This design was run with modified .lib files in place of the original ASAP7 PDK's. Gate delays, capacitances and power were changed (see the excerpt below), so these are not the results of the original ASAP7. The PDK's .lef, .gds and wire RC files are unchanged.

File: src/rtl/alu_pkg.sv
// alu_pkg: opcode and state encodings plus status flag positions shared by the ALU arbiter
package alu_pkg;

    typedef enum logic [1:0] {
        OP_SUB  = 2'b00,
        OP_LT   = 2'b01,
        OP_CLR  = 2'b10,
        OP_CONV = 2'b11
    } op_t;

    typedef enum logic [1:0] {
        IDLE = 2'b00,
        EXEC = 2'b01,
        RESP = 2'b10
    } state_t;

    localparam int ST_ERR  = 0;
    localparam int ST_SIGN = 1;
    localparam int ST_EVEN = 2;
    localparam int ST_ONES = 3;

endpackage

File: src/rtl/alu_core.sv
// alu_core: combinational sign-magnitude ALU producing a result and its status flags
module alu_core
    import alu_pkg::*;
#(
    parameter int m = 4,
    parameter int n = 2
) (
    input  logic [n-1:0] op,
    input  logic [m-1:0] A,
    input  logic [m-1:0] B,
    output logic [m-1:0] result,
    output logic [3:0]   status
);

    logic [m-2:0]      mag_a;
    logic [m-2:0]      mag_b;
    logic signed [m:0] va;
    logic signed [m:0] vb;
    logic signed [m:0] diff;
    logic signed [m:0] adiff;
    logic [m-1:0]      neg_a;
    logic [m-1:0]      res;
    logic              err;

    always_comb begin
        mag_a  = A[m-2:0];
        mag_b  = B[m-2:0];
        // one extra bit so both the difference and its magnitude stay representable
        va     = A[m-1] ? -$signed({2'b00, mag_a}) : $signed({2'b00, mag_a});
        vb     = B[m-1] ? -$signed({2'b00, mag_b}) : $signed({2'b00, mag_b});
        diff   = va - vb;
        adiff  = diff[m] ? -diff : diff;
        neg_a  = ~{1'b0, mag_a} + m'(1);
        res    = '0;
        err    = 1'b0;
        case (op_t'(op[1:0]))
            OP_SUB: begin
                err = |adiff[m:m-1];
                res = {diff[m], adiff[m-2:0]};
            end
            OP_LT: res = m'(va < vb);
            OP_CLR: begin
                err = B[m-1] || int'(B) >= m;
                res = A & ~(m'(1) << B);
            end
            OP_CONV: begin
                err = mag_a == '0;
                res = A[m-1] ? neg_a : A;
            end
            default: res = '0;
        endcase
        result           = err ? '0 : res;
        status           = '0;
        status[ST_ERR]   = err;
        status[ST_SIGN]  = !err && result[m-1];
        status[ST_EVEN]  = !err && !(^result);
        status[ST_ONES]  = !err && (&result);
    end

endmodule

File: src/rtl/alu_arbiter.sv
// alu_arbiter: round-robin arbiter feeding a shared ALU through an IDLE/EXEC/RESP handshake
module alu_arbiter
    import alu_pkg::*;
#(
    parameter int m = 4,
    parameter int n = 2
) (
    input  logic         i_clk,
    input  logic         i_rst,
    input  logic [1:0]   i_req,
    input  logic [n-1:0] i_op0,
    input  logic [n-1:0] i_op1,
    input  logic [m-1:0] i_argA0,
    input  logic [m-1:0] i_argB0,
    input  logic [m-1:0] i_argA1,
    input  logic [m-1:0] i_argB1,
    input  logic         i_ack,
    output logic [1:0]   o_gnt,
    output logic         o_valid,
    output logic         o_id,
    output logic [m-1:0] o_result,
    output logic [3:0]   o_status,
    output logic         o_busy
);

    state_t       state;
    logic         last;
    logic         win;
    logic         pick;
    logic [n-1:0] op_r;
    logic [m-1:0] a_r;
    logic [m-1:0] b_r;
    logic [m-1:0] res;
    logic [3:0]   st;

    // under contention the requester not served last wins
    assign pick   = (&i_req) ? ~last : i_req[1];
    assign o_busy = state != IDLE;

    alu_core #(.m(m), .n(n)) u_core (
        .op     (op_r),
        .A      (a_r),
        .B      (b_r),
        .result (res),
        .status (st)
    );

    always_ff @(posedge i_clk or posedge i_rst) begin
        if (i_rst) begin
            state    <= IDLE;
            last     <= 1'b1;
            win      <= 1'b0;
            op_r     <= '0;
            a_r      <= '0;
            b_r      <= '0;
            o_gnt    <= '0;
            o_valid  <= 1'b0;
            o_id     <= 1'b0;
            o_result <= '0;
            o_status <= '0;
        end else begin
            case (state)
                IDLE: if (|i_req) begin
                    win   <= pick;
                    op_r  <= pick ? i_op1 : i_op0;
                    a_r   <= pick ? i_argA1 : i_argA0;
                    b_r   <= pick ? i_argB1 : i_argB0;
                    o_gnt <= pick ? 2'b10 : 2'b01;
                    state <= EXEC;
                end
                EXEC: begin
                    o_gnt    <= '0;
                    o_result <= res;
                    o_status <= st;
                    o_valid  <= 1'b1;
                    o_id     <= win;
                    state    <= RESP;
                end
                RESP: if (i_ack) begin
                    o_valid <= 1'b0;
                    last    <= o_id;
                    state   <= IDLE;
                end
                default: state <= IDLE;
            endcase
        end
    end

endmodule

File: config.mk
export PLATFORM = asap7
export DESIGN_NAME = alu_arbiter
export DESIGN_NICKNAME = d
export VERILOG_FILES = /design/src/rtl/alu_pkg.sv /design/src/rtl/alu_core.sv /design/src/rtl/alu_arbiter.sv
export SDC_FILE = /design/constraint.sdc
export NUM_CORES = 1
export LEC_CHECK = 0
export BC_NLDM_LIB_FILES = /design/modified/asap7sc7p5t_AO_RVT_FF_nldm_211120.lib /design/modified/asap7sc7p5t_INVBUF_RVT_FF_nldm_220122.lib /design/modified/asap7sc7p5t_OA_RVT_FF_nldm_211120.lib /design/modified/asap7sc7p5t_SIMPLE_RVT_FF_nldm_211120.lib /design/modified/asap7sc7p5t_SEQ_RVT_FF_nldm_220123.lib
export BUFFER_PORTS_ARGS = -buffer_cell BUFx2_ASAP7_75t_R
export CORE_ASPECT_RATIO = 1.75
export CORE_MARGIN = 1
export CORE_UTILIZATION = 51
export CORNER = BC
export CTS_CLUSTER_DIAMETER = 15
export CTS_CLUSTER_SIZE = 40
export DETAILED_ROUTE_END_ITERATION = 8
export PLACE_DENSITY = 0.78
export SETUP_SLACK_MARGIN = 20.0
export SLEW_MARGIN = 0
export SYNTH_ARGS = -nofsm -noshare
export SYNTH_HDL_FRONTEND = slang
export SYNTH_SLANG_ARGS = --single-unit
File: constraint.sdc
# times in ps, capacitances in fF
create_clock -name i_clk -period 240 [get_ports i_clk]
set_input_delay 48 -clock i_clk [delete_from_list [all_inputs] [get_ports i_clk]]
set_output_delay 48 -clock i_clk [all_outputs]
set_load 1 [all_outputs]
File: asap7_excerpts/config.mk
# Excerpt of asap7/config.mk
# The design's config.mk overrides what is set with ?=.
export DONT_USE_CELLS          = *x1p*_ASAP7* *xp*_ASAP7*
export DONT_USE_CELLS          += SDF* ICG*
export PLACE_DENSITY ?= 0.60
export MIN_ROUTING_LAYER       ?= M2
export MIN_CLK_ROUTING_LAYER   ?= M4
export MAX_ROUTING_LAYER       ?= M7
File: asap7_excerpts/tech.lef
# Excerpt of asap7/lef/asap7_tech_1x_201209.lef
LAYER M2
  TYPE ROUTING ;
  DIRECTION HORIZONTAL ;
  WIDTH 0.018 ;
  PITCH 0.045 0.036 ;
END M2
LAYER M3
  TYPE ROUTING ;
  DIRECTION VERTICAL ;
  PITCH 0.036 ;
  WIDTH 0.018 ;
END M3
LAYER M4
  TYPE ROUTING ;
  DIRECTION HORIZONTAL ;
  PITCH 0.048 ;
  WIDTH 0.024 ;
END M4
LAYER M5
  TYPE ROUTING ;
  DIRECTION VERTICAL ;
  PITCH 0.048 ;
  WIDTH 0.024 ;
END M5
LAYER M6
  TYPE ROUTING ;
  DIRECTION HORIZONTAL ;
  PITCH 0.064 ;
  WIDTH 0.032 ;
END M6
LAYER M7
  TYPE ROUTING ;
  DIRECTION VERTICAL ;
  PITCH 0.064 ;
  WIDTH 0.032 ;
  TYPE ROUTING ;
  DIRECTION VERTICAL ;
END M7
# Excerpt of asap7/lef/asap7sc7p5t_28_R_1x_220121a.lef
SITE asap7sc7p5t
  CLASS CORE ;
  SIZE 0.054 BY 0.270 ;
END asap7sc7p5t
File: asap7_excerpts/setRC.tcl
# Excerpt of asap7/setRC.tcl
# Resistance in kohm and capacitance in fF, per um of wire. Final timing uses extracted values instead.
set_layer_rc -layer M2 -resistance 4.62311E-02 -capacitance 1.84542E-01
set_layer_rc -layer M3 -resistance 3.63251E-02 -capacitance 1.53955E-01
set_layer_rc -layer M4 -resistance 2.03083E-02 -capacitance 1.89434E-01
set_layer_rc -layer M5 -resistance 1.93005E-02 -capacitance 1.71593E-01
set_layer_rc -layer M6 -resistance 1.18619E-02 -capacitance 1.76146E-01
set_layer_rc -layer M7 -resistance 1.25311E-02 -capacitance 1.47030E-01
set_wire_rc -signal -resistance 3.23151E-02 -capacitance 1.73323E-01
set_wire_rc -clock -resistance 5.13971E-02 -capacitance 1.44549E-01
File: asap7_excerpts/modified/cells.lib
/* modified .lib (not the original values) */
/* An excerpt, not the whole library; the values are the modified ones that the flow read. Cells:
   for some kinds of gate, the type with the most instances after synthesis. Some cells of the worst
   setup path after synthesis are included. Delay tables are given for some arcs of that path, cut
   to the rows and columns near its slews and loads. Of an arc's conditions, only those that set its
   delay on the path are kept. The other tables are samples, cut to their first index points. All
   files have the units and conditions of the first. Other cells, attributes and tables are omitted.
   */
/* /design/modified/asap7sc7p5t_AO_RVT_FF_nldm_211120.lib (modified) */
library (asap7sc7p5t_AO_RVT_FF_nldm_211120) {
  delay_model : table_lookup;
  capacitive_load_unit (1,ff);
  leakage_power_unit : "1pW";
  time_unit : "1ps";
  voltage_unit : "1V";
  nom_voltage : 0.77;
  lu_table_template (delay_template_7x7_x1) {
    variable_1 : input_net_transition;
    variable_2 : total_output_net_capacitance;
  }
  cell (AO21x1_ASAP7_75t_R) {
    area : 0.08748;
    leakage_power () {
      value : 121.382;
    }
    pin (Y) {
      direction : output;
      function : "(A1 * A2) + (B)";
      max_capacitance : 46.08;
    }
    pin (A1) {
      direction : input;
      capacitance : 0.483606;
      rise_capacitance : 0.483606;
      fall_capacitance : 0.477046;
    }
    pin (A2) {
      direction : input;
      capacitance : 0.494655;
      rise_capacitance : 0.494655;
      fall_capacitance : 0.494521;
    }
    pin (B) {
      direction : input;
      capacitance : 0.494881;
      rise_capacitance : 0.488918;
      fall_capacitance : 0.494881;
    }
  }
  cell (AO22x2_ASAP7_75t_R) {
    area : 0.1458;
    pin (Y) {
      direction : output;
      function : "(A1 * A2) + (B1 * B2)";
      max_capacitance : 92.16;
      timing () {
        related_pin : "B2";
        timing_sense : positive_unate;
        timing_type : combinational;
        when : "(!A1 * A2 * B1)";
        cell_rise (delay_template_7x7_x1) {
          index_1 ("10, 20, 40");
          index_2 ("1.44, 2.88");
          values ( \
            "13.3337, 15.4219", \
            "15.4406, 17.4662", \
            "18.4909, 20.5687" \
          );
        }
      }
    }
    pin (A1) {
      direction : input;
      capacitance : 0.446709;
      rise_capacitance : 0.446709;
      fall_capacitance : 0.446431;
    }
    pin (A2) {
      direction : input;
      capacitance : 0.485506;
      rise_capacitance : 0.479705;
      fall_capacitance : 0.485506;
    }
    pin (B1) {
      direction : input;
      capacitance : 0.475317;
      rise_capacitance : 0.475317;
      fall_capacitance : 0.469433;
    }
    pin (B2) {
      direction : input;
      capacitance : 0.506037;
      rise_capacitance : 0.506037;
      fall_capacitance : 0.506009;
    }
  }
}
/* /design/modified/asap7sc7p5t_INVBUF_RVT_FF_nldm_220122.lib (modified) */
library (asap7sc7p5t_INVBUF_RVT_FF_nldm_211120) {
  lu_table_template (delay_template_7x7_x1) {
    variable_1 : input_net_transition;
    variable_2 : total_output_net_capacitance;
  }
  power_lut_template (power_template_7x7_x1) {
    variable_1 : input_transition_time;
    variable_2 : total_output_net_capacitance;
  }
  cell (BUFx2_ASAP7_75t_R) {
    area : 0.0729;
    leakage_power () {
      value : 129.598;
    }
    pin (Y) {
      direction : output;
      function : "A";
      max_capacitance : 92.16;
      timing () {
        related_pin : "A";
        timing_sense : positive_unate;
        timing_type : combinational;
        cell_fall (delay_template_7x7_x1) {
          index_1 ("5, 10");
          index_2 ("2.88, 5.76");
          values ( \
            "11.5481, 14.3715", \
            "12.7614, 15.5632" \
          );
        }
      }
    }
    pin (A) {
      direction : input;
      capacitance : 0.438552;
      rise_capacitance : 0.438552;
      fall_capacitance : 0.438297;
    }
  }
  cell (INVx1_ASAP7_75t_R) {
    area : 0.04374;
    leakage_power () {
      value : 33.5947;
    }
    pin (Y) {
      direction : output;
      function : "!A";
      max_capacitance : 46.08;
      timing () {
        related_pin : "A";
        timing_sense : negative_unate;
        timing_type : combinational;
        cell_rise (delay_template_7x7_x1) {
          index_1 ("5, 10, 20, 40");
          index_2 ("1.44, 2.88");
          values ( \
            "5.61338, 8.64149", \
            "6.9302, 9.94468", \
            "9.12813, 12.6987", \
            "12.1551, 16.9382" \
          );
        }
      }
      internal_power () {
        related_pin : "A";
        rise_power (power_template_7x7_x1) {
          index_1 ("5, 10, 20");
          index_2 ("0.72, 1.44");
          values ( \
            "0.234171, 0.241175", \
            "0.225467, 0.229682", \
            "0.228507, 0.230154" \
          );
        }
      }
    }
    pin (A) {
      direction : input;
      capacitance : 0.676879;
      rise_capacitance : 0.676841;
      fall_capacitance : 0.676879;
    }
  }
}
/* /design/modified/asap7sc7p5t_OA_RVT_FF_nldm_211120.lib (modified) */
library (asap7sc7p5t_OA_RVT_FF_nldm_211120) {
  lu_table_template (delay_template_7x7_x1) {
    variable_1 : input_net_transition;
    variable_2 : total_output_net_capacitance;
  }
  cell (OA211x2_ASAP7_75t_R) {
    area : 0.11664;
    leakage_power () {
      value : 164.805;
    }
    pin (Y) {
      direction : output;
      function : "(A1 * B * C) + (A2 * B * C)";
      max_capacitance : 92.16;
      timing () {
        related_pin : "B";
        timing_sense : positive_unate;
        timing_type : combinational;
        when : "(A1 * A2 * C)";
        cell_fall (delay_template_7x7_x1) {
          index_1 ("5, 10, 20");
          index_2 ("1.44, 2.88");
          values ( \
            "24.2924, 27.0273", \
            "25.7968, 28.5286", \
            "28.7681, 31.5038" \
          );
        }
      }
    }
    pin (A1) {
      direction : input;
      capacitance : 0.568224;
      rise_capacitance : 0.563471;
      fall_capacitance : 0.568224;
    }
    pin (A2) {
      direction : input;
      capacitance : 0.59894;
      rise_capacitance : 0.59857;
      fall_capacitance : 0.59894;
    }
    pin (B) {
      direction : input;
      capacitance : 0.458868;
      rise_capacitance : 0.458868;
      fall_capacitance : 0.451806;
    }
    pin (C) {
      direction : input;
      capacitance : 0.469624;
      rise_capacitance : 0.469624;
      fall_capacitance : 0.461099;
    }
  }
}
/* /design/modified/asap7sc7p5t_SIMPLE_RVT_FF_nldm_211120.lib (modified) */
library (asap7sc7p5t_SIMPLE_RVT_FF_nldm_250407) {
  lu_table_template (delay_template_7x7) {
    variable_1 : input_net_transition;
    variable_2 : total_output_net_capacitance;
  }
  power_lut_template (power_template_7x7) {
    variable_1 : input_transition_time;
    variable_2 : total_output_net_capacitance;
  }
  cell (AND2x2_ASAP7_75t_R) {
    area : 0.08748;
    cell_leakage_power : 148.051;
    leakage_power () {
      value : 148.051;
    }
    pin (Y) {
      direction : output;
      function : "(A * B)";
      max_capacitance : 92.16;
      timing () {
        related_pin : "A";
        timing_sense : positive_unate;
        timing_type : combinational;
        cell_rise (delay_template_7x7) {
          index_1 ("5, 10");
          index_2 ("1.44, 2.88, 5.76");
          values ( \
            "8.20949, 9.6152, 12.0401", \
            "8.75745, 10.1618, 12.5835" \
          );
        }
      }
    }
    pin (A) {
      direction : input;
      capacitance : 0.582493;
      rise_capacitance : 0.582493;
      fall_capacitance : 0.570863;
    }
    pin (B) {
      direction : input;
      capacitance : 0.594321;
      rise_capacitance : 0.593423;
      fall_capacitance : 0.594321;
    }
  }
  cell (FAx1_ASAP7_75t_R) {
    area : 0.20412;
    cell_leakage_power : 206.511;
    leakage_power () {
      value : 206.511;
    }
    pin (CON) {
      direction : output;
      function : "(!A * !B) + (!A * !CI) + (!B * !CI)";
      max_capacitance : 46.08;
      timing () {
        related_pin : "CI";
        timing_sense : negative_unate;
        timing_type : combinational;
        when : "(!A * B)";
        cell_rise (delay_template_7x7) {
          index_1 ("5, 10, 20");
          index_2 ("0.72, 1.44");
          values ( \
            "10.6451, 13.712", \
            "11.7712, 14.8579", \
            "14.2057, 17.2786" \
          );
        }
      }
    }
    pin (SN) {
      direction : output;
      function : "(A * B * !CI) + (A * !B * CI) + (!A * B * CI) + (!A * !B * !CI)";
      max_capacitance : 46.08;
    }
    pin (A) {
      direction : input;
      capacitance : 1.73679;
      rise_capacitance : 1.73679;
      fall_capacitance : 1.73519;
    }
    pin (B) {
      direction : input;
      capacitance : 1.90568;
      rise_capacitance : 1.9029;
      fall_capacitance : 1.90568;
    }
    pin (CI) {
      direction : input;
      capacitance : 1.4036;
      rise_capacitance : 1.40168;
      fall_capacitance : 1.4036;
    }
  }
  cell (NAND2x1_ASAP7_75t_R) {
    area : 0.08748;
    cell_leakage_power : 92.0087;
    leakage_power () {
      value : 92.0087;
    }
    pin (Y) {
      direction : output;
      function : "(!A) + (!B)";
      max_capacitance : 46.08;
      timing () {
        related_pin : "A";
        timing_sense : negative_unate;
        timing_type : combinational;
        cell_rise (delay_template_7x7) {
          index_1 ("5, 10");
          index_2 ("0.72, 1.44, 2.88");
          values ( \
            "4.49787, 5.65918, 7.91659", \
            "5.44851, 6.61676, 8.88954" \
          );
        }
      }
      internal_power () {
        related_pin : "B";
        rise_power (power_template_7x7) {
          index_1 ("5, 10, 20");
          index_2 ("0.72, 1.44, 2.88");
          values ( \
            "0.520574, 0.569156, 0.613607", \
            "0.474794, 0.516944, 0.56597", \
            "0.45861, 0.483825, 0.517653" \
          );
        }
      }
    }
    pin (A) {
      direction : input;
      capacitance : 0.949502;
      rise_capacitance : 0.949502;
      fall_capacitance : 0.919873;
    }
    pin (B) {
      direction : input;
      capacitance : 0.950884;
      rise_capacitance : 0.949467;
      fall_capacitance : 0.950884;
    }
  }
  cell (NOR2x1_ASAP7_75t_R) {
    area : 0.08748;
    cell_leakage_power : 38.992;
    leakage_power () {
      value : 38.992;
    }
    pin (Y) {
      direction : output;
      function : "(!A * !B)";
      max_capacitance : 46.08;
      timing () {
        related_pin : "A";
        timing_sense : negative_unate;
        timing_type : combinational;
        cell_rise (delay_template_7x7) {
          index_1 ("5, 10");
          index_2 ("0.72, 1.44, 2.88");
          values ( \
            "4.25595, 5.44087, 7.75843", \
            "5.02041, 6.24315, 8.57231" \
          );
        }
      }
    }
    pin (A) {
      direction : input;
      capacitance : 1.14391;
      rise_capacitance : 1.10539;
      fall_capacitance : 1.14391;
    }
    pin (B) {
      direction : input;
      capacitance : 1.1594;
      rise_capacitance : 1.1594;
      fall_capacitance : 1.15734;
    }
  }
  cell (OR3x1_ASAP7_75t_R) {
    area : 0.08748;
    cell_leakage_power : 99.7452;
    leakage_power () {
      value : 99.7452;
    }
    pin (Y) {
      direction : output;
      function : "(A) + (B) + (C)";
      max_capacitance : 46.08;
    }
    pin (A) {
      direction : input;
      capacitance : 0.503345;
      rise_capacitance : 0.503345;
      fall_capacitance : 0.5024;
    }
    pin (B) {
      direction : input;
      capacitance : 0.472154;
      rise_capacitance : 0.463124;
      fall_capacitance : 0.472154;
    }
    pin (C) {
      direction : input;
      capacitance : 0.497626;
      rise_capacitance : 0.487536;
      fall_capacitance : 0.497626;
    }
  }
  cell (OR4x1_ASAP7_75t_R) {
    area : 0.10206;
    pin (Y) {
      direction : output;
      function : "(A) + (B) + (C) + (D)";
      max_capacitance : 46.08;
      timing () {
        related_pin : "C";
        timing_sense : positive_unate;
        timing_type : combinational;
        cell_fall (delay_template_7x7) {
          index_1 ("5, 10, 20");
          index_2 ("1.44, 2.88");
          values ( \
            "23.9883, 28.0341", \
            "24.7452, 28.7956", \
            "26.2617, 30.3123" \
          );
        }
      }
    }
    pin (A) {
      direction : input;
      capacitance : 0.505836;
      rise_capacitance : 0.505836;
      fall_capacitance : 0.504643;
    }
    pin (B) {
      direction : input;
      capacitance : 0.472507;
      rise_capacitance : 0.463651;
      fall_capacitance : 0.472507;
    }
    pin (C) {
      direction : input;
      capacitance : 0.471497;
      rise_capacitance : 0.461743;
      fall_capacitance : 0.471497;
    }
    pin (D) {
      direction : input;
      capacitance : 0.485441;
      rise_capacitance : 0.474836;
      fall_capacitance : 0.485441;
    }
  }
  cell (TIEHIx1_ASAP7_75t_R) {
    area : 0.04374;
    cell_leakage_power : 0.908088;
    leakage_power () {
      value : 0.908088;
    }
    pin (H) {
      direction : output;
      function : "1";
    }
  }
  cell (XNOR2x1_ASAP7_75t_R) {
    area : 0.17496;
    cell_leakage_power : 230.047;
    leakage_power () {
      value : 230.047;
    }
    pin (Y) {
      direction : output;
      function : "(A * B) + (!A * !B)";
      max_capacitance : 46.08;
    }
    pin (A) {
      direction : input;
      capacitance : 1.79891;
      rise_capacitance : 1.75114;
      fall_capacitance : 1.79891;
    }
    pin (B) {
      direction : input;
      capacitance : 1.81819;
      rise_capacitance : 1.8029;
      fall_capacitance : 1.81819;
    }
  }
  cell (XNOR2x2_ASAP7_75t_R) {
    area : 0.16038;
    pin (Y) {
      direction : output;
      function : "(A * B) + (!A * !B)";
      max_capacitance : 92.16;
      timing () {
        related_pin : "A";
        timing_sense : negative_unate;
        timing_type : combinational;
        when : "!B";
        cell_fall (delay_template_7x7) {
          index_1 ("5, 10, 20");
          index_2 ("1.44, 2.88, 5.76");
          values ( \
            "24.3923, 26.9705, 31.2209", \
            "25.8455, 28.4222, 32.6686", \
            "28.2334, 30.7988, 35.0457" \
          );
        }
      }
    }
    pin (A) {
      direction : input;
      capacitance : 1.158;
      rise_capacitance : 1.15114;
      fall_capacitance : 1.158;
    }
    pin (B) {
      direction : input;
      capacitance : 1.08534;
      rise_capacitance : 1.08534;
      fall_capacitance : 0.982492;
    }
  }
}
/* /design/modified/asap7sc7p5t_SEQ_RVT_FF_nldm_220123.lib (modified) */
library (asap7sc7p5t_SEQ_RVT_FF_nldm_220123) {
  lu_table_template (delay_template_7x7) {
    variable_1 : input_net_transition;
    variable_2 : total_output_net_capacitance;
  }
  power_lut_template (passive_power_template_7x1) {
    variable_1 : input_transition_time;
  }
  cell (DFFASRHQNx1_ASAP7_75t_R) {
    area : 0.37908;
    leakage_power () {
      value : 173.511;
    }
    pin (QN) {
      direction : output;
      function : "IQN";
      max_capacitance : 46.08;
      timing () {
        related_pin : "CLK";
        timing_sense : non_unate;
        timing_type : rising_edge;
        cell_fall (delay_template_7x7) {
          index_1 ("5, 10, 20");
          index_2 ("0.72, 1.44");
          values ( \
            "27.757, 30.7349", \
            "28.9215, 31.9032", \
            "31.0512, 34.0282" \
          );
        }
      }
    }
    pin (CLK) {
      direction : input;
      capacitance : 0.402522;
      rise_capacitance : 0.402522;
      fall_capacitance : 0.402366;
      internal_power () {
        when : "(!D * !RESETN * !SETN * !QN)";
        rise_power (passive_power_template_7x1) {
          index_1 ("5, 10, 20");
          values ( \
            "0.391365, 0.385702, 0.380217" \
          );
        }
      }
    }
    pin (D) {
      direction : input;
      capacitance : 0.498743;
      rise_capacitance : 0.498743;
      fall_capacitance : 0.496409;
    }
    pin (RESETN) {
      direction : input;
      capacitance : 0.642327;
      rise_capacitance : 0.642327;
      fall_capacitance : 0.640242;
    }
    pin (SETN) {
      direction : input;
      capacitance : 0.931568;
      rise_capacitance : 0.929688;
      fall_capacitance : 0.931568;
    }
    ff (IQN,IQNN) {
      clear : "!SETN";
      clocked_on : "CLK";
      next_state : "!D";
      preset : "!RESETN";
    }
  }
}
# results with the modified .lib
# After elaboration in Yosys (flattened, before gate mapping)
# Cells that the tools add are included.
dict set report classes {
  n_addsub 5
  n_lt_le_gt_ge 2
  eq_ne 7
  shift 1
  n_mux 19
  bitwise 4
  n_reduce_logical 22
}
# cell count
set op_table {}
lappend op_table {{$mux 4} 4}
lappend op_table {{$pmux 4 s4} 1}
lappend op_table {{$mux 5} 3}
lappend op_table {{$reduce_and 2->1} 6}
lappend op_table {{$mux 2} 5}
lappend op_table {{$neg 3->5} 2}
lappend op_table {{$eq 2x2->1 const B} 3}
lappend op_table {{$pmux 2 s3} 1}
lappend op_table {{$reduce_bool 2->1} 3}
lappend op_table {{$lt 5x5->1} 1}
lappend op_table {{$neg 5->5} 1}
lappend op_table {{$sub 5x5->5} 1}
lappend op_table {{$add 4x1->4 const B} 1}
lappend op_table {{$and 4x4->4} 1}
lappend op_table {{$eq 2x1->1 const B} 2}
lappend op_table {{$ge 4x3->1 const B} 1}
lappend op_table {{$logic_not 2->1} 2}
lappend op_table {{$ne 2x2->1 const B} 2}
lappend op_table {{$not 3->4} 1}
lappend op_table {{$not 4->4} 1}
lappend op_table {{$pmux 2 s2} 1}
lappend op_table {{$reduce_and 4->1} 1}
lappend op_table {{$reduce_or 2->1} 2}
lappend op_table {{$reduce_xor 4->1} 1}
lappend op_table {{other kinds (9)} 13}
dict set report word_totals {
  regBits 26
  in_bits 25
  out_inout_bits 13
  elab_cells 71
}

# Logic depth before layout (Yosys ltp)
dict set report logic_depth {
  ltp_word 11
  mapped_depth 14
  mapped_depth_nobuf 13
}

# Modules after synthesis
# A second synthesis with hierarchy kept.
dict set report unflattened {
  hier_cells 212
  area_unflattened_um2 28.023
}
# module instances cells_each area_per_inst_um2 seq_area_each_um2
set modules_own_cells {}
lappend modules_own_cells {alu_arbiter 1 122 17.846 9.856}
lappend modules_own_cells {alu_core 1 90 10.177 0.000}

# Worst setup path after synthesis
# OpenSTA, ideal clock, no wires.
dict set report synth_path {
  kind {flip-flop to flip-flop}
  start {reg b_r[1]}
  end {reg o_status[2]}
  setup_time_ps 11.0
  arrival_time_ps 238.7
  setup_slack_ps -9.8
  path_stages_with_launch 15
  path_buffers 1
  path_cell_list {DFFASRHQNx1 BUFx2 INVx1 XNOR2x2 FAx1 INVx1 FAx1 FAx1 INVx1 OAI21x1 OA21x2 OA211x2 OR4x1 XNOR2x1 AO22x2}
}
dict set report synth_via {
  elab_chain_len 11
  elab_cells_between_ends 19
}
# element line_no
set synth_lines {}
lappend synth_lines {{start, declared} alu_arbiter.sv:32} ;# logic [m-1:0] b_r;
lappend synth_lines {{start signal, assigned} alu_arbiter.sv:67} ;# b_r <= pick ? i_argB1 : i_argB0;
lappend synth_lines {{$neg 3->5} alu_core.sv:30} ;# vb = B[m-1] ? -$signed({2'b00, mag_b}) : $signed({2'b00, mag_b});
lappend synth_lines {{$mux 5} alu_core.sv:30}
lappend synth_lines {{$sub 5x5->5} alu_core.sv:31} ;# diff = va - vb;
lappend synth_lines {{$neg 5->5} alu_core.sv:32} ;# adiff = diff[m] ? -diff : diff;
lappend synth_lines {{$mux 5} alu_core.sv:32}
lappend synth_lines {{$reduce_or 2->1} alu_core.sv:38} ;# err = |adiff[m:m-1];
lappend synth_lines {{$pmux 1 s3} alu_core.sv:36} ;# case (op_t'(op[1:0]))
lappend synth_lines {{$mux 4} alu_core.sv:52} ;# result = err ? '0 : res;
lappend synth_lines {{$reduce_xor 4->1} alu_core.sv:56} ;# status[ST_EVEN] = !err && !(^result);
lappend synth_lines {{$logic_not 1->1} alu_core.sv:56}
lappend synth_lines {{$logic_and 1x1->1 *} alu_core.sv:56}
lappend synth_lines {{end signal, assigned} alu_arbiter.sv:74} ;# o_status <= st;
lappend synth_lines {{end, declared} alu_arbiter.sv:22} ;# output logic [3:0] o_status,
# Mark *: on every way between the ends. The rest lies on a longest branch, timed or not.
# A chain may end at the register's enable or synchronous reset.

# Worst setup path after layout
dict set report layout_path {
  start {reg b_r[0]}
  end {reg o_status[2]}
}
# Same word-level chain as after synthesis.

# Cells and area after synthesis, for the excerpt's cell types
# lib_cell count total_area_um2
set synth_cells_by_type {}
lappend synth_cells_by_type {INVx1 36 1.575}
lappend synth_cells_by_type {DFFASRHQNx1 25 9.477}
lappend synth_cells_by_type {NAND2x1 17 1.487}
lappend synth_cells_by_type {AND2x2 11 0.962}
lappend synth_cells_by_type {AO21x1 10 0.875}
lappend synth_cells_by_type {OA211x2 9 1.050}
lappend synth_cells_by_type {BUFx2 8 0.583}
lappend synth_cells_by_type {OR3x1 7 0.612}
lappend synth_cells_by_type {NOR2x1 5 0.437}
lappend synth_cells_by_type {FAx1 3 0.612}
lappend synth_cells_by_type {XNOR2x1 3 0.525}
lappend synth_cells_by_type {XNOR2x2 3 0.481}
lappend synth_cells_by_type {OR4x1 2 0.204}
lappend synth_cells_by_type {AO22x2 1 0.146}
lappend synth_cells_by_type {TIEHIx1 1 0.044}
lappend synth_cells_by_type {{types not in the excerpt (21)} 50 6.371}
lappend synth_cells_by_type {{all cells} 191 25.442}

# Slew, load and delay along the worst setup path after synthesis
# OpenSTA, ideal clock, no wires.
dict set report synth_launch {
  kind {flip-flop to flip-flop}
  launch_clock_arrival_ps 0.0
}
# lib_cell arc edges input_transition_ps load_cap_fF cell_delay_ps
set synth_arcs {}
lappend synth_arcs {DFFASRHQNx1 {CLK -> QN} {rise -> fall} 0.0 0.44 25.4}
lappend synth_arcs {BUFx2 {A -> Y} {fall -> fall} 9.5 4.23 14.0}
lappend synth_arcs {INVx1 {A -> Y} {fall -> rise} 10.1 2.16 8.5}
lappend synth_arcs {XNOR2x2 {A -> Y} {rise -> fall} 12.1 1.91 27.2}
lappend synth_arcs {FAx1 {B -> CON} {fall -> rise} 9.8 0.68 12.7}
lappend synth_arcs {INVx1 {A -> Y} {rise -> fall} 20.1 1.40 7.9}
lappend synth_arcs {FAx1 {CI -> CON} {fall -> rise} 9.5 1.40 14.6}
lappend synth_arcs {FAx1 {CI -> CON} {rise -> fall} 25.0 2.17 18.1}
lappend synth_arcs {INVx1 {A -> Y} {fall -> rise} 25.6 2.48 12.8}
lappend synth_arcs {OAI21x1 {A2 -> Y} {rise -> fall} 16.3 1.81 9.9}
lappend synth_arcs {OA21x2 {A2 -> Y} {fall -> fall} 13.7 1.09 17.9}
lappend synth_arcs {OA211x2 {B -> Y} {fall -> fall} 6.9 0.47 23.0}
lappend synth_arcs {OR4x1 {C -> Y} {fall -> fall} 8.4 1.80 25.5}
lappend synth_arcs {XNOR2x1 {A -> Y} {fall -> rise} 13.3 0.51 9.2}
lappend synth_arcs {AO22x2 {B2 -> Y} {rise -> rise} 11.0 0.50 12.2}
dict set report synth_capture {
  arrival_time_ps 238.7
  t_required_ps 229.0
  setup_slack_ps -9.8
}

# results with the modified .lib
==> flow_results.xml <==
<?xml version="1.0" encoding="UTF-8"?>
<metrics>
  <group name="sta">
    <metric name="worst_setup_slack_final" unit="ps">-2.80</metric>
    <metric name="final.setup_skew" unit="ps">2.20</metric>
    <metric name="worst-slew-pin-transition" unit="ps">104</metric>
    <metric name="part_of_the_cycle_the_worst_path_needs" unit="%">101</metric>
    <metric name="fmax" unit="MHz">4120</metric>
    <metric name="rsz0062_at_grt" unit="">true</metric>
    <metric name="finalHoldViolCount" unit="">0</metric>
    <metric name="slew_headroom" unit="%">67.6</metric>
    <metric name="timing.final.setup_violations" unit="">1</metric>
    <metric name="post-route-min-period" unit="ps">243</metric>
    <metric name="slew_violations" unit="">0</metric>
  </group>
  <group name="outcome">
    <metric name="violations_in_the_final_reports" unit="">negative setup slack</metric>
    <metric name="outcome" unit="">finished with violations</metric>
  </group>
  <group name="place">
    <metric name="post-dp-hpwl" unit="µm">399</metric>
    <metric name="routabilityCongestion" unit="">0.523</metric>
    <metric name="io_buffer_count" unit="">37</metric>
    <metric name="place.detailed.instances" unit="">320</metric>
  </group>
  <group name="setup_path">
    <metric name="ff2ff_setup_slack" unit="ps">-3</metric>
    <metric name="path_class" unit="">flop to flop</metric>
    <metric name="critPathRequiredTime" unit="ps">265</metric>
    <metric name="worstPathArrival" unit="ps">268</metric>
    <metric name="crit-reg2reg-capture" unit="">o_status[2]$_DFFE_PP0P_</metric>
    <metric name="path_max_fanout" unit="">3</metric>
    <metric name="worst-r2r-cell-count" unit="">13</metric>
    <metric name="timing.critical_path.to_type" unit="">flop</metric>
    <metric name="reg2reg_from" unit="">b_r[0]$_DFFE_PP0P_</metric>
    <metric name="cp-start-kind" unit="">flop</metric>
    <metric name="cp-startpoint" unit="">b_r[0]$_DFFE_PP0P_</metric>
  </group>
  <group name="clock_network">
    <metric name="tritoncts" unit="">built</metric>
    <metric name="clock_pin_slew_on_the_worst_setup_and_hold_paths" unit="ps">22</metric>
    <metric name="htree_levels" unit="">1</metric>
    <metric name="cts_made_buffers" unit="">3</metric>
    <metric name="worst_skew_pair.late_latency" unit="ps">26</metric>
    <metric name="clock_sinks" unit="">25</metric>
    <metric name="cts_root_buffer" unit="">BUFx2_ASAP7_75t_R</metric>
    <metric name="cts.path.max_buffers" unit="">2</metric>
  </group>
  <group name="min_path">
    <metric name="timing.hold.worst.class" unit="">flop to flop</metric>
    <metric name="hold_depth" unit="">1</metric>
    <metric name="hold_start" unit="">o_valid$_DFFE_PP0P_</metric>
    <metric name="min_to" unit="">o_valid$_DFFE_PP0P_</metric>
  </group>
  <group name="grt">
    <metric name="first_global_vias" unit="">1879</metric>
    <metric name="grt_overflow" unit="">0</metric>
    <metric name="grt_usage" unit="%">7.41</metric>
    <metric name="first_pass_grt_wire_length" unit="µm">773</metric>
    <metric name="grt_start_max_net_pins" unit="">26</metric>
  </group>
  <group name="detailed_routing">
    <metric name="total_via_count_after_detailed_routing" unit="">1822</metric>
    <metric name="finalWirelength" unit="µm">460</metric>
    <metric name="drtPass1Iterations" unit="">2</metric>
    <metric name="routed_via_density" unit="">5.57</metric>
    <metric name="drt_iter0_drc" unit="">34</metric>
    <metric name="wire_length_the_detailed_router_placed_on_m2" unit="µm">130</metric>
    <metric name="routed-wl-m3" unit="µm">271</metric>
    <metric name="drt.antenna.violating_nets" unit="">0</metric>
    <metric name="route.m4.wl" unit="µm">32</metric>
    <metric name="drc" unit="">0</metric>
    <metric name="drt-wirelength-per-cell" unit="µm">1.41</metric>
  </group>
  <group name="floorplan">
    <metric name="initial_utilization" unit="%">52.4</metric>
    <metric name="fp.coreArea" unit="µm²">48.6</metric>
    <metric name="num_rows" unit="">34</metric>
    <metric name="die_height" unit="µm">11.3</metric>
    <metric name="die_area" unit="µm²">83.2</metric>
    <metric name="boundaryPins" unit="">38</metric>
    <metric name="die_width" unit="µm">7.34</metric>
  </group>
  <group name="yosys">
    <metric name="ys_seq_elements" unit="">25</metric>
    <metric name="ys.warnings.count" unit="">1</metric>
    <metric name="portion_of_the_post_synthesis_area_used_by_sequential_elements" unit="%">37.2</metric>
    <metric name="synth_cell_type_count" unit="">36</metric>
    <metric name="synth_cells" unit="">191</metric>
    <metric name="synth.avg_cell_area" unit="µm²">0.133</metric>
    <metric name="netlist_area" unit="µm²">25.4</metric>
  </group>
  <group name="final_layout">
    <metric name="fillers" unit="">272</metric>
    <metric name="multi_input_comb_area" unit="µm²">13.5</metric>
    <metric name="finalNetCount" unit="">288</metric>
    <metric name="final_common_cell" unit="">BUFx2_ASAP7_75t_R</metric>
    <metric name="fraction_of_layout_cells_with_a_size_suffix_above_1" unit="%">39.0</metric>
    <metric name="area_taken_by_flip_flops_and_latches" unit="µm²">9.48</metric>
    <metric name="finish.cell_count_without_fillers" unit="">327</metric>
    <metric name="area_delta_synth_final" unit="%">27.3</metric>
    <metric name="insertedDiodeCount" unit="">0</metric>
    <metric name="layout_common_cells" unit="">BUFx2_ASAP7_75t_R (40), INVx1_ASAP7_75t_R (35), DFFASRHQNx1_ASAP7_75t_R (25), TIEHIx1_ASAP7_75t_R (25), NAND2x1_ASAP7_75t_R (15)</metric>
  </group>
  <group name="flow_run">
    <metric name="max_cap_violations" unit="">0</metric>
  </group>
</metrics>
-- logic make-up (layout without fill, tap and decap cells) --
kind of cell / Yosys count / in the layout / synth area share, %
AND/OR/NAND/NOR: 53 / 53 / 18.9
AO/OA/AOI/OAI: 52 / 52 / 24.9
buffers and inverters: 48 / 92 / 10.5
flip-flops: 25 / 25 / 37.2
XOR/XNOR: 9 / 9 / 5.85
adder cells (fa/ha/maj): 3 / 3 / 2.41
other: 1 / 25 / 0.172
-- stage by stage --
step	setup WS, ps	instance area [µm²]	utilization, %	TNS, ps	hold WS, ps
after detailed placement	-1.03	31.2	64.3	-1.03	29.0
after CTS	-1.55	32.4	66.7	-1.55	29.2
after global routing	-8.00	32.4	66.7	-8.00	30.0
after global placement	2.04	31.2	64.3	0	28.5
final	-2.80	32.4	66.7	-2.80	29.0
after floorplan	-3.07	26.6	-	-3.07	27.2
-- critical path, cell delays in order (launching register included) --
cell,delay [ps]
DFFASRHQNx1_ASAP7_75t_R,40
NOR2x2_ASAP7_75t_R,6
XNOR2x2_ASAP7_75t_R,25
FAx1_ASAP7_75t_R,12
INVx1_ASAP7_75t_R,8
FAx1_ASAP7_75t_R,16
FAx1_ASAP7_75t_R,14
INVx1_ASAP7_75t_R,13
OAI21x1_ASAP7_75t_R,9
OA21x2_ASAP7_75t_R,19
OA211x2_ASAP7_75t_R,23
OR4x1_ASAP7_75t_R,25
XNOR2x1_ASAP7_75t_R,16
AO22x2_ASAP7_75t_R,14
-- final cells by class --
type / instances / share of cell area (%)
repair buffers: 52 / 12.7
well taps: 68 / 6.12
inverters: 36 / 4.91
flip-flops and latches: 25 / 29.3
tie cells: 25 / 3.38
multi-input cells: 117 / 41.6
clock buffers: 4 / 2.03
-- worst max path at each step --
stage	to	slack, ps	cells past startpoint
CTS	o_status[2]$_DFFE_PP0P_	-2	13
global placement	o_status[2]$_DFFE_PP0P_	2	13
floorplan	o_status[2]$_DFFE_PP0P_	-3	14
detailed placement	o_status[2]$_DFFE_PP0P_	-1	13
finish	o_status[2]$_DFFE_PP0P_	-3	13
global route	o_status[2]$_DFFE_PP0P_	-8	14
-- what timing repair did --
item                                    CTS  global route
setup buffers                             3             0
resized for setup                         4             0
pin swaps                                 2             0
hold buffers                              0             0
endpoints found under the setup margin    7             7
cloned                                    0             0
hold endpoints to repair                  0             0
-- metal layers --
metal  global-route usage, %  share of wire [%]  up-vias
M1                         -                  -      731
M2                      11.8                 28      998
M3                      18.2                 59       74
M4                      2.14                7.0       19
M5                      3.12                5.7        0
M6                         0                  0        0
M7                         0                  0        -
-- cell usage after synthesis --
master                    n  area [µm²]
OA21x2_ASAP7_75t_R        6       0.612
AO21x1_ASAP7_75t_R       10       0.875
AND3x2_ASAP7_75t_R        1       0.102
OR4x1_ASAP7_75t_R         2       0.204
AND5x1_ASAP7_75t_R        1       0.117
OA31x2_ASAP7_75t_R        1       0.219
INVx1_ASAP7_75t_R        36        1.57
NAND2x1_ASAP7_75t_R      17        1.49
OAI21x1_ASAP7_75t_R       5       0.583
OR3x1_ASAP7_75t_R         7       0.612
AO22x2_ASAP7_75t_R        1       0.146
AO22x1_ASAP7_75t_R        2       0.262
AO221x1_ASAP7_75t_R       1       0.146
XNOR2x2_ASAP7_75t_R       3       0.481
DFFASRHQNx1_ASAP7_75t_R  25        9.48
BUFx6f_ASAP7_75t_R        2       0.292
XNOR2x1_ASAP7_75t_R       3       0.525
AO32x1_ASAP7_75t_R        1       0.117
OA211x2_ASAP7_75t_R       9        1.05
BUFx2_ASAP7_75t_R         8       0.583
XOR2x2_ASAP7_75t_R        3       0.481
AND2x2_ASAP7_75t_R       11       0.962
FAx1_ASAP7_75t_R          3       0.612
NOR2x2_ASAP7_75t_R        1       0.146
AO211x2_ASAP7_75t_R       1       0.233
OAI22x1_ASAP7_75t_R       2       0.292
TIEHIx1_ASAP7_75t_R       1      0.0437
OR2x2_ASAP7_75t_R         1      0.0875
NOR2x1_ASAP7_75t_R        5       0.437
AOI22x1_ASAP7_75t_R       1       0.146
AO222x2_ASAP7_75t_R       3       0.525
AOI221x1_ASAP7_75t_R      1       0.204
AND3x1_ASAP7_75t_R        5       0.437
AND4x1_ASAP7_75t_R        2       0.204
BUFx4f_ASAP7_75t_R        2       0.233
AOI21x1_ASAP7_75t_R       8       0.933
-- registers in the layout, indices dropped and copies added, names as in the netlist --
register  flops
a_r           4
b_r           4
last          1
o_gnt         2
o_id          1
o_result      4
o_status      3
o_valid       1
op_r          2
state         2
win           1
Power is not shown: default switching activity piles up to over one toggle a cycle in this logic, so the estimate is an artifact.
